$ cat src/rtl/a3_regbank_pkg.sv
// rtl/a3_regbank_pkg.sv - shared types and sizes for the register bank read port
package a3_regbank_pkg;

  localparam int A3_NREGS     = 64;
  localparam int A3_SEL_W     = $clog2(A3_NREGS);
  localparam int A3_XLEN      = 64;
  localparam int A3_RSP_DEPTH = 2;

  typedef logic [A3_SEL_W-1:0] reg_sel_t;
  typedef logic [A3_XLEN-1:0]  reg_val_t;

  typedef struct packed {
    reg_sel_t sel;
    reg_val_t data;
  } rd_rsp_t;

  function automatic logic sel_hit(input logic we, input reg_sel_t a, input reg_sel_t b);
    return we && (a == b);
  endfunction

endpackage

$ cat src/rtl/regrd_fifo.sv
// rtl/regrd_fifo.sv - in-order response queue for the register read port
module regrd_fifo
  import a3_regbank_pkg::*;
#(
  parameter int  DEPTH = A3_RSP_DEPTH,
  parameter type T     = rd_rsp_t,
  localparam int PTR_W = (DEPTH > 1) ? $clog2(DEPTH) : 1,
  localparam int CNT_W = $clog2(DEPTH + 1)
) (
  input  logic             clk,
  input  logic             rst_n,
  input  logic             i_push,
  input  T                 i_push_data,
  input  logic             i_pop,
  output T                 o_pop_data,
  output logic             o_full,
  output logic             o_empty,
  output logic [CNT_W-1:0] o_count
);

  T                 r_mem [DEPTH];
  logic [PTR_W-1:0] r_wptr;
  logic [PTR_W-1:0] r_rptr;
  logic [CNT_W-1:0] r_count;

  // Pointers wrap at DEPTH so non-power-of-two depths stay correct.
  function automatic logic [PTR_W-1:0] ptr_inc(input logic [PTR_W-1:0] p);
    return (p == PTR_W'(DEPTH - 1)) ? '0 : p + 1'b1;
  endfunction

  always_ff @(posedge clk or negedge rst_n) begin
    if (!rst_n) begin
      r_wptr  <= '0;
      r_rptr  <= '0;
      r_count <= '0;
      for (int i = 0; i < DEPTH; i++) begin
        r_mem[i] <= '0;
      end
    end else begin
      if (i_push) begin
        r_mem[r_wptr] <= i_push_data;
        r_wptr        <= ptr_inc(r_wptr);
      end
      if (i_pop) begin
        r_rptr <= ptr_inc(r_rptr);
      end
      if (i_push && !i_pop) begin
        r_count <= r_count + 1'b1;
      end else if (i_pop && !i_push) begin
        r_count <= r_count - 1'b1;
      end
    end
  end

  assign o_pop_data = r_mem[r_rptr];
  assign o_empty    = (r_count == '0);
  assign o_full     = (r_count == CNT_W'(DEPTH));
  assign o_count    = r_count;

  a_no_overflow: assert property (@(posedge clk) disable iff (!rst_n)
    !(i_push && o_full && !i_pop));

  a_no_underflow: assert property (@(posedge clk) disable iff (!rst_n)
    !(i_pop && o_empty));

endmodule

$ cat src/rtl/regbank_rdport.sv
// rtl/regbank_rdport.sv - register bank read port: S2 stage, write snoop, credit flow control
// Optional write-to-read forwarding is enabled by defining A3_REGRD_BYPASS_EN.
module regbank_rdport
  import a3_regbank_pkg::*;
#(
  parameter int  SEL_W     = A3_SEL_W,
  parameter int  XLEN      = A3_XLEN,
  parameter int  RSP_DEPTH = A3_RSP_DEPTH,
  localparam int PEND_W    = $clog2(RSP_DEPTH + 1)
) (
  input  logic              clk,
  input  logic              reset,
  input  logic              rd_req_valid,
  output logic              rd_req_ready,
  input  logic [SEL_W-1:0]  rd_req_sel,
  output logic [SEL_W-1:0]  rf_rd_sel,
  input  logic [XLEN-1:0]   rf_rd_data,
  input  logic              wr_we,
  input  logic [SEL_W-1:0]  wr_sel,
  input  logic [XLEN-1:0]   wr_val,
  output logic              rd_rsp_valid,
  input  logic              rd_rsp_ready,
  output logic [SEL_W-1:0]  rd_rsp_sel,
  output logic [XLEN-1:0]   rd_rsp_data,
  output logic [PEND_W-1:0] rd_pending
);

  logic              w_accept;
  logic              w_pop;
  logic              w_wr_hit;
  logic              w_credit_ok;
  logic              w_fifo_full;
  logic              w_fifo_empty;
  logic [PEND_W-1:0] w_fifo_count;
  logic [XLEN-1:0]   w_s2_data;
  rd_rsp_t           w_push_rsp;
  rd_rsp_t           w_head_rsp;

  logic              r_s2_valid;
  logic [SEL_W-1:0]  r_s2_sel;
  logic [PEND_W-1:0] r_pending;

  assign rf_rd_sel = rd_req_sel;
  assign w_wr_hit  = sel_hit(wr_we, wr_sel, rd_req_sel);
  assign w_pop     = !w_fifo_empty && rd_rsp_ready;

  // r_pending counts the S2 read plus queued responses; a pop this cycle returns its slot now.
  assign w_credit_ok = (r_pending < PEND_W'(RSP_DEPTH)) || w_pop;

`ifdef A3_REGRD_BYPASS_EN
  assign rd_req_ready = reset && w_credit_ok;
`else
  assign rd_req_ready = reset && w_credit_ok && !w_wr_hit;
`endif

  assign w_accept = rd_req_valid && rd_req_ready;

  always_ff @(posedge clk or negedge reset) begin
    if (!reset) begin
      r_s2_valid <= 1'b0;
      r_s2_sel   <= '0;
    end else begin
      r_s2_valid <= w_accept;
      if (w_accept) begin
        r_s2_sel <= rd_req_sel;
      end
    end
  end

`ifdef A3_REGRD_BYPASS_EN
  logic            r_s2_byp;
  logic [XLEN-1:0] r_s2_byp_val;

  // The array returns the pre-write value on a same-cycle collision, so keep the written value.
  always_ff @(posedge clk or negedge reset) begin
    if (!reset) begin
      r_s2_byp     <= 1'b0;
      r_s2_byp_val <= '0;
    end else if (w_accept) begin
      r_s2_byp     <= w_wr_hit;
      r_s2_byp_val <= wr_val;
    end
  end

  assign w_s2_data = r_s2_byp ? r_s2_byp_val : rf_rd_data;
`else
  logic w_unused_wr_val;

  assign w_unused_wr_val = ^wr_val;
  assign w_s2_data       = rf_rd_data;
`endif

  assign w_push_rsp.sel  = r_s2_sel;
  assign w_push_rsp.data = w_s2_data;

  regrd_fifo #(
    .DEPTH (RSP_DEPTH),
    .T     (rd_rsp_t)
  ) u_rsp_fifo (
    .clk         (clk),
    .rst_n       (reset),
    .i_push      (r_s2_valid),
    .i_push_data (w_push_rsp),
    .i_pop       (w_pop),
    .o_pop_data  (w_head_rsp),
    .o_full      (w_fifo_full),
    .o_empty     (w_fifo_empty),
    .o_count     (w_fifo_count)
  );

  assign rd_rsp_valid = !w_fifo_empty;
  assign rd_rsp_sel   = w_head_rsp.sel;
  assign rd_rsp_data  = w_head_rsp.data;

  always_ff @(posedge clk or negedge reset) begin
    if (!reset) begin
      r_pending <= '0;
    end else if (w_accept && !w_pop) begin
      r_pending <= r_pending + 1'b1;
    end else if (w_pop && !w_accept) begin
      r_pending <= r_pending - 1'b1;
    end
  end

  assign rd_pending = r_pending;

  a_pending_tracks_pipe: assert property (@(posedge clk) disable iff (!reset)
    r_pending == PEND_W'(r_s2_valid) + w_fifo_count);

  a_push_has_room: assert property (@(posedge clk) disable iff (!reset)
    !(r_s2_valid && w_fifo_full && !w_pop));

endmodule
$ cat config.mk
export PLATFORM = ihp-sg13g2
export DESIGN_NAME = regbank_rdport
export DESIGN_NICKNAME = d
export VERILOG_FILES = /design/src/rtl/a3_regbank_pkg.sv /design/src/rtl/regrd_fifo.sv /design/src/rtl/regbank_rdport.sv
export SDC_FILE = /design/constraint.sdc
export NUM_CORES = 1
export LEC_CHECK = 0
export BUFFER_PORTS_ARGS = -buffer_cell sg13g2_buf_4
export CORE_MARGIN = 17
export CORE_UTILIZATION = 30
export CTS_CLUSTER_DIAMETER = 80
export CTS_CLUSTER_SIZE = 4
export DETAILED_ROUTE_END_ITERATION = 8
export PLACE_DENSITY = 0.55
export SLEW_MARGIN = 20
export SYNTH_ARGS = -nofsm -noshare
export SYNTH_HDL_FRONTEND = slang
export SYNTH_HIERARCHICAL = 1
export SYNTH_SLANG_ARGS = --single-unit
$ cat constraint.sdc
create_clock -name clk -period 2.3 [get_ports clk]
set_input_delay 0.46 -clock clk [delete_from_list [all_inputs] [get_ports clk]]
set_output_delay 0.46 -clock clk [all_outputs]
set_load 0.01 [all_outputs]
==> impl_metrics.toml, run 1 <==
[status]
status = "complete, but fails checks"
violations = "max-fanout violations"

[layout]
nets = 825
diodes = 0
drive_gt1_frac = 0.3270
final_area_sq_um = 16180
area_growth_pct = 28.78

[power_and_ir_drop]
ir_worst_vdd_uv = 5445
powerDensity_nw_per_um2 = 770.5
internal_power_mw = 9.842
seq_power_share = 0.473
netSwitchingPower_mw = 2.621
p_leak_nw = 1695
p_clk_frac = 0.239
swShare = 0.2103
power_frac_comb = 0.289

[routing]
drtAntennaViolNets = 0
drc_errors = 0
first_pass_iters = 4
wl_per_cell_microns = 34.65
drt-total-wl_microns = 23740
via_count = 4138
drt_iter0_markers = 109
vias_per_cell = 6.041

[clock_tree]
cts_root_buf = "buf_8"
postCtsSetupRepairBufs = 0
clockBufferDepth = 3
cts.htree.levels = 5
cts_num_sinks = 153
clkTransAtPathRegs_ns = 0.03
numCtsBuffers = 49
clk_latency_ns = 0.37
cts_hold_buffers = 0
cts_resized = 0
cts_tree = "done"

[global_routing]
grt_pass1_wl_microns = 37000
grt_max_degree = 17
antenna_found_initial = 0
grt_use_total = 0.05660
grt_pass1_vias = 4981
grt-ovfl-total = 0

[worst_setup_path]
worstPathArrival_ns = 1.46
required_ns = 1.84
r2r_start = "r_s2_valid"
reg2reg_to = "u_rsp_fifo/r_mem[100]"
critPathLaunchType = "flip-flop"
endpoint = "rd_rsp_data[43]"
endpoint_kind = "primary output"
worstPathMaxFanout = 8
startpoint = "u_rsp_fifo/r_rptr"
critPathKind = "reg -> out"
r2r_slack_ns = 0.91
reg2regPathDepth = 4

[timing]
slew-limit-headroom = 0.8556
fmax_mhz = 520.6
period_needed_ns = 1.921
period_share = 0.8351
setup_ws_ns = 0.3792
rsz0062_at_grt = "false"
drv_fanout = 1
finalSetupViolations = 0
finalHoldViolations = 0
finClkSkew_ns = 0.004318
worst_slew_pin_slew_ns = 0.3621
slew_viol_final = 0
final.setup.tns_ns = 0

[placed_design]
pre_cts_slack_ns = 0.5718
place.gp.congestion = 0.5595
hpwl_microns = 18320
placed_area_sq_um = 14640
portBuffers = 160

[die]
coreArea_sq_um = 40870
nWellTaps = 0
chipHeight_microns = 238.6
num_io_pins = 225
die_w_microns = 238.6
die_area_sq_um = 56950
start_util = 0.3074
num_rows = 53

[hold_path]
hp-class = "in -> reg"
hp-start = "rf_rd_data[57]"

[job]
cap_viol_max_count = 0

[yosys]
netlist_area_sq_um = 12560
syn_nets = 584
yosysWarnings = 4
syn_area_per_cell_sq_um = 28.62
synth_cells = 439
==> registers in the layout, indices dropped and copies added (netlist names) <==
signal	count
u_rsp_fifo/o_count	2
u_rsp_fifo/r_wptr	1
rd_pending	2
r_s2_sel	6
u_rsp_fifo/r_rptr	1
u_rsp_fifo/r_mem	140
r_s2_valid	1
==> worst min-delay path by stage <==
stage | end | slack [ns] | depth (start not counted)
global placement | u_rsp_fifo/o_count[1] | 0.27 | 1
detailed placement | u_rsp_fifo/o_count[1] | 0.30 | 1
CTS | u_rsp_fifo/r_mem[82] | 0.26 | 2
floorplan | u_rsp_fifo/o_count[1] | 0.26 | 1
global route | u_rsp_fifo/r_mem[127] | 0.25 | 2
finish | u_rsp_fifo/r_mem[127] | 0.29 | 2
==> cells in the final DEF (no fill, tap or decap), types with 3 or more instances in the layout <==
| cell | count |
|---|---|
| nand2_1 | 3 |
| buf_2 | 5 |
| inv_1 | 11 |
| mux2_1 | 211 |
| xor2_1 | 3 |
| buf_8 | 33 |
| xnor2_1 | 10 |
| o21ai_1 | 4 |
| buf_1 | 56 |
| buf_16 | 16 |
| mux2_2 | 6 |
| buf_4 | 161 |
| dfrbpq_1 | 153 |
==> per-layer routing <==
metal | GRT usage | up-vias | wire (microns)
Metal1 | - | 2178 | -
Metal5 | 0 | - | 6
Metal2 | 0.1307 | 1952 | 12240
Metal4 | 0 | 2 | 13
Metal3 | 0.09881 | 6 | 11480
==> through the flow <==
stage                     hold slack [ns]  cells  utilization  total power, mW
after CTS                          0.2565    685       0.3959            12.62
after global placement             0.2704    629       0.3581            9.515
after global routing               0.2470    685       0.3959            13.05
final                              0.2893    685       0.3959            12.47
after floorplan                    0.2567    439            -            7.947
after detailed placement           0.2965    629       0.3581            9.596
==> critical path, cell delays in order, from the launching register on <==
cell	delay, ns
dfrbpq_1	0.31
buf_2	0.24
buf_1	0.24
mux2_1	0.22
buf_4	0.08
==> power by group through the flow <==
stage / clock network, mW / logic (mW) / registers (mW)
final: 2.98 / 3.60 / 5.89
after global routing: 3.14 / 3.90 / 6.01
after CTS: 3.02 / 3.69 / 5.91
after detailed placement: 0 / 3.67 / 5.93
after global placement: 0 / 3.64 / 5.87
after floorplan: 0 / 2.20 / 5.75
==> area by class of cell <==
type | instances | area [sq um]
clock buffers | 49 | 1504
clock inverters | 7 | 38.10
fillers | 2380 | 24690
inverters | 4 | 21.77
multi-input cells | 250 | 4331
flip-flops and latches | 153 | 7495
repair buffers | 222 | 2789
No activity file was read; power rests on OpenSTA's default activity.
==> run 2: changes to the inputs <==
--- a/config.mk
+++ b/config.mk
@@ -11,7 +11,7 @@
 export CTS_CLUSTER_DIAMETER = 80
 export CTS_CLUSTER_SIZE = 4
 export DETAILED_ROUTE_END_ITERATION = 8
-export PLACE_DENSITY = 0.55
+export PLACE_DENSITY = 0.57
 export SLEW_MARGIN = 20
 export SYNTH_ARGS = -nofsm -noshare
 export SYNTH_HDL_FRONTEND = slang
==> constraint.sdc (replaced) <==
create_clock -name clk -period 1.76 [get_ports clk]
set_input_delay 0.352 -clock clk [delete_from_list [all_inputs] [get_ports clk]]
set_output_delay 0.352 -clock clk [all_outputs]
set_load 0.01 [all_outputs]
==> impl_metrics.toml, run 2 (synthesis gave the netlist of run 1 again) <==
[clock_tree]
cts_resized = 0
cts_hold_buffers = 0
cts_tree = "done"
postCtsSetupRepairBufs = 0
clkTransAtPathRegs_ns = 0.03
cts_root_buf = "buf_8"
clk_latency_ns = 0.37
cts_num_sinks = 153
clockBufferDepth = 3
cts.htree.levels = 5
numCtsBuffers = 49

[layout]
largest-register = "u_rsp_fifo/r_mem"
top_regs = "u_rsp_fifo/r_mem (140), r_s2_sel (6)"
area_growth_pct = 29.32
drive_gt1_frac = 0.3377
final_area_sq_um = 16250
stdcell_count = 690
diodes = 0
most-common-layout-cells = "mux2_1, buf_4, dfrbpq_1"
utilization = 0.3975
final_common_cell = "mux2_1"
largest_register_ffs = 140
nets = 830

[die]
die_area_sq_um = 56950
num_io_pins = 225
num_rows = 53
start_util = 0.3074
chipHeight_microns = 238.6
nWellTaps = 0
die_w_microns = 238.6
coreArea_sq_um = 40870

[timing]
rsz0062_at_grt = "false"
setup_ws_ns = 0.1075
slew_viol_final = 0
finalHoldViolations = 0
period_share = 0.9389
finalSetupViolations = 0
worst_slew_pin_slew_ns = 0.2732
fmax_mhz = 605.1
final.setup.tns_ns = 0
period_needed_ns = 1.653
holdWs_ns = 0.1806
finClkSkew_ns = 0.003894
slew-limit-headroom = 0.8911
drv_fanout = 1

[placed_design]
pre_cts_slack_ns = 0.1668
place_inst = 634
place.gp.congestion = 0.5473
placed_area_sq_um = 14700
hpwl_microns = 18330
portBuffers = 160

[worst_setup_path]
required_ns = 1.41
r2r_start = "u_rsp_fifo/o_count[0]"
critPathKind = "reg -> out"
startpoint = "u_rsp_fifo/r_rptr"
worstPathArrival_ns = 1.30
worstPathMaxFanout = 8
critPathLaunchType = "flip-flop"
endpoint_kind = "primary output"

[power_and_ir_drop]
powerDensity_nw_per_um2 = 1004
ir_worst_vdd_uv = 15680
p_leak_nw = 1692
fin_total_pwr_mw = 16.31

[routing]
vias_per_cell = 5.917
first_pass_iters = 4
drt-total-wl_microns = 23690
drt_iter0_markers = 138
via_count = 4083
drc_errors = 0
wl_per_cell_microns = 34.33
drtAntennaViolNets = 0

[job]
cap_viol_max_count = 0

[global_routing]
grt_pass1_vias = 4821
grt_max_degree = 17
antenna_found_initial = 0
grt-ovfl-total = 0
grt_use_total = 0.05593
grt_pass1_wl_microns = 36220

[hold_path]
hp-class = "in -> reg"
hp-start = "rf_rd_data[52]"

[status]
status = "complete, but fails checks"
violations = "max-fanout violations"
[run 2: cell count changes in the layout (fill, tap and decap cells not counted)]
cell and change:
buf_2 +8, buf_8 +1, buf_1 -4
[run 2: metal layers]
layer   track usage  up-vias  wire length (microns)
Metal2       0.1326     1898                  12610
Metal4            0        0                     26
Metal1            -     2181                      -
Metal3      0.09501        4                  11050
Metal5            0        -                      0
[run 2: cell type report]
| cell class | instances | area [sq um] |
|---|---|---|
| Clock buffer | 49 | 1504 |
| Clock inverter | 7 | 38.10 |
| Fill cell | 2385 | 24620 |
| Inverter | 4 | 21.77 |
| Multi-Input combinational cell | 250 | 4331 |
| Sequential cell | 153 | 7495 |
| Timing Repair Buffer | 227 | 2856 |
[run 2: final timing paths]
| check | cells past startpoint | slack [ns] | end |
|---|---|---|---|
| min in group asynchronous | 1 | 0.22 | rd_pending[0] |
| max in group asynchronous | 4 | 0.85 | u_rsp_fifo/r_mem[80] |
| hold / removal | 2 | 0.18 | u_rsp_fifo/r_mem[122] |
| setup reg to reg | 6 | 0.48 | r_s2_sel[5] |
| setup / recovery | 4 | 0.11 | rd_rsp_data[5] |
| hold reg to reg | 1 | 0.28 | u_rsp_fifo/o_count[1] |
[run 2: critical path, cell delays in order, from the launching register on]
cell	delay, ns
dfrbpq_1	0.19
buf_2	0.15
buf_1	0.27
mux2_1	0.24
buf_4	0.09
[run 2: report_power, final]
group,switching (mW),internal (mW)
Clock,1.18,2.70
Sequential,0.585,7.08
Combinational,1.65,3.11
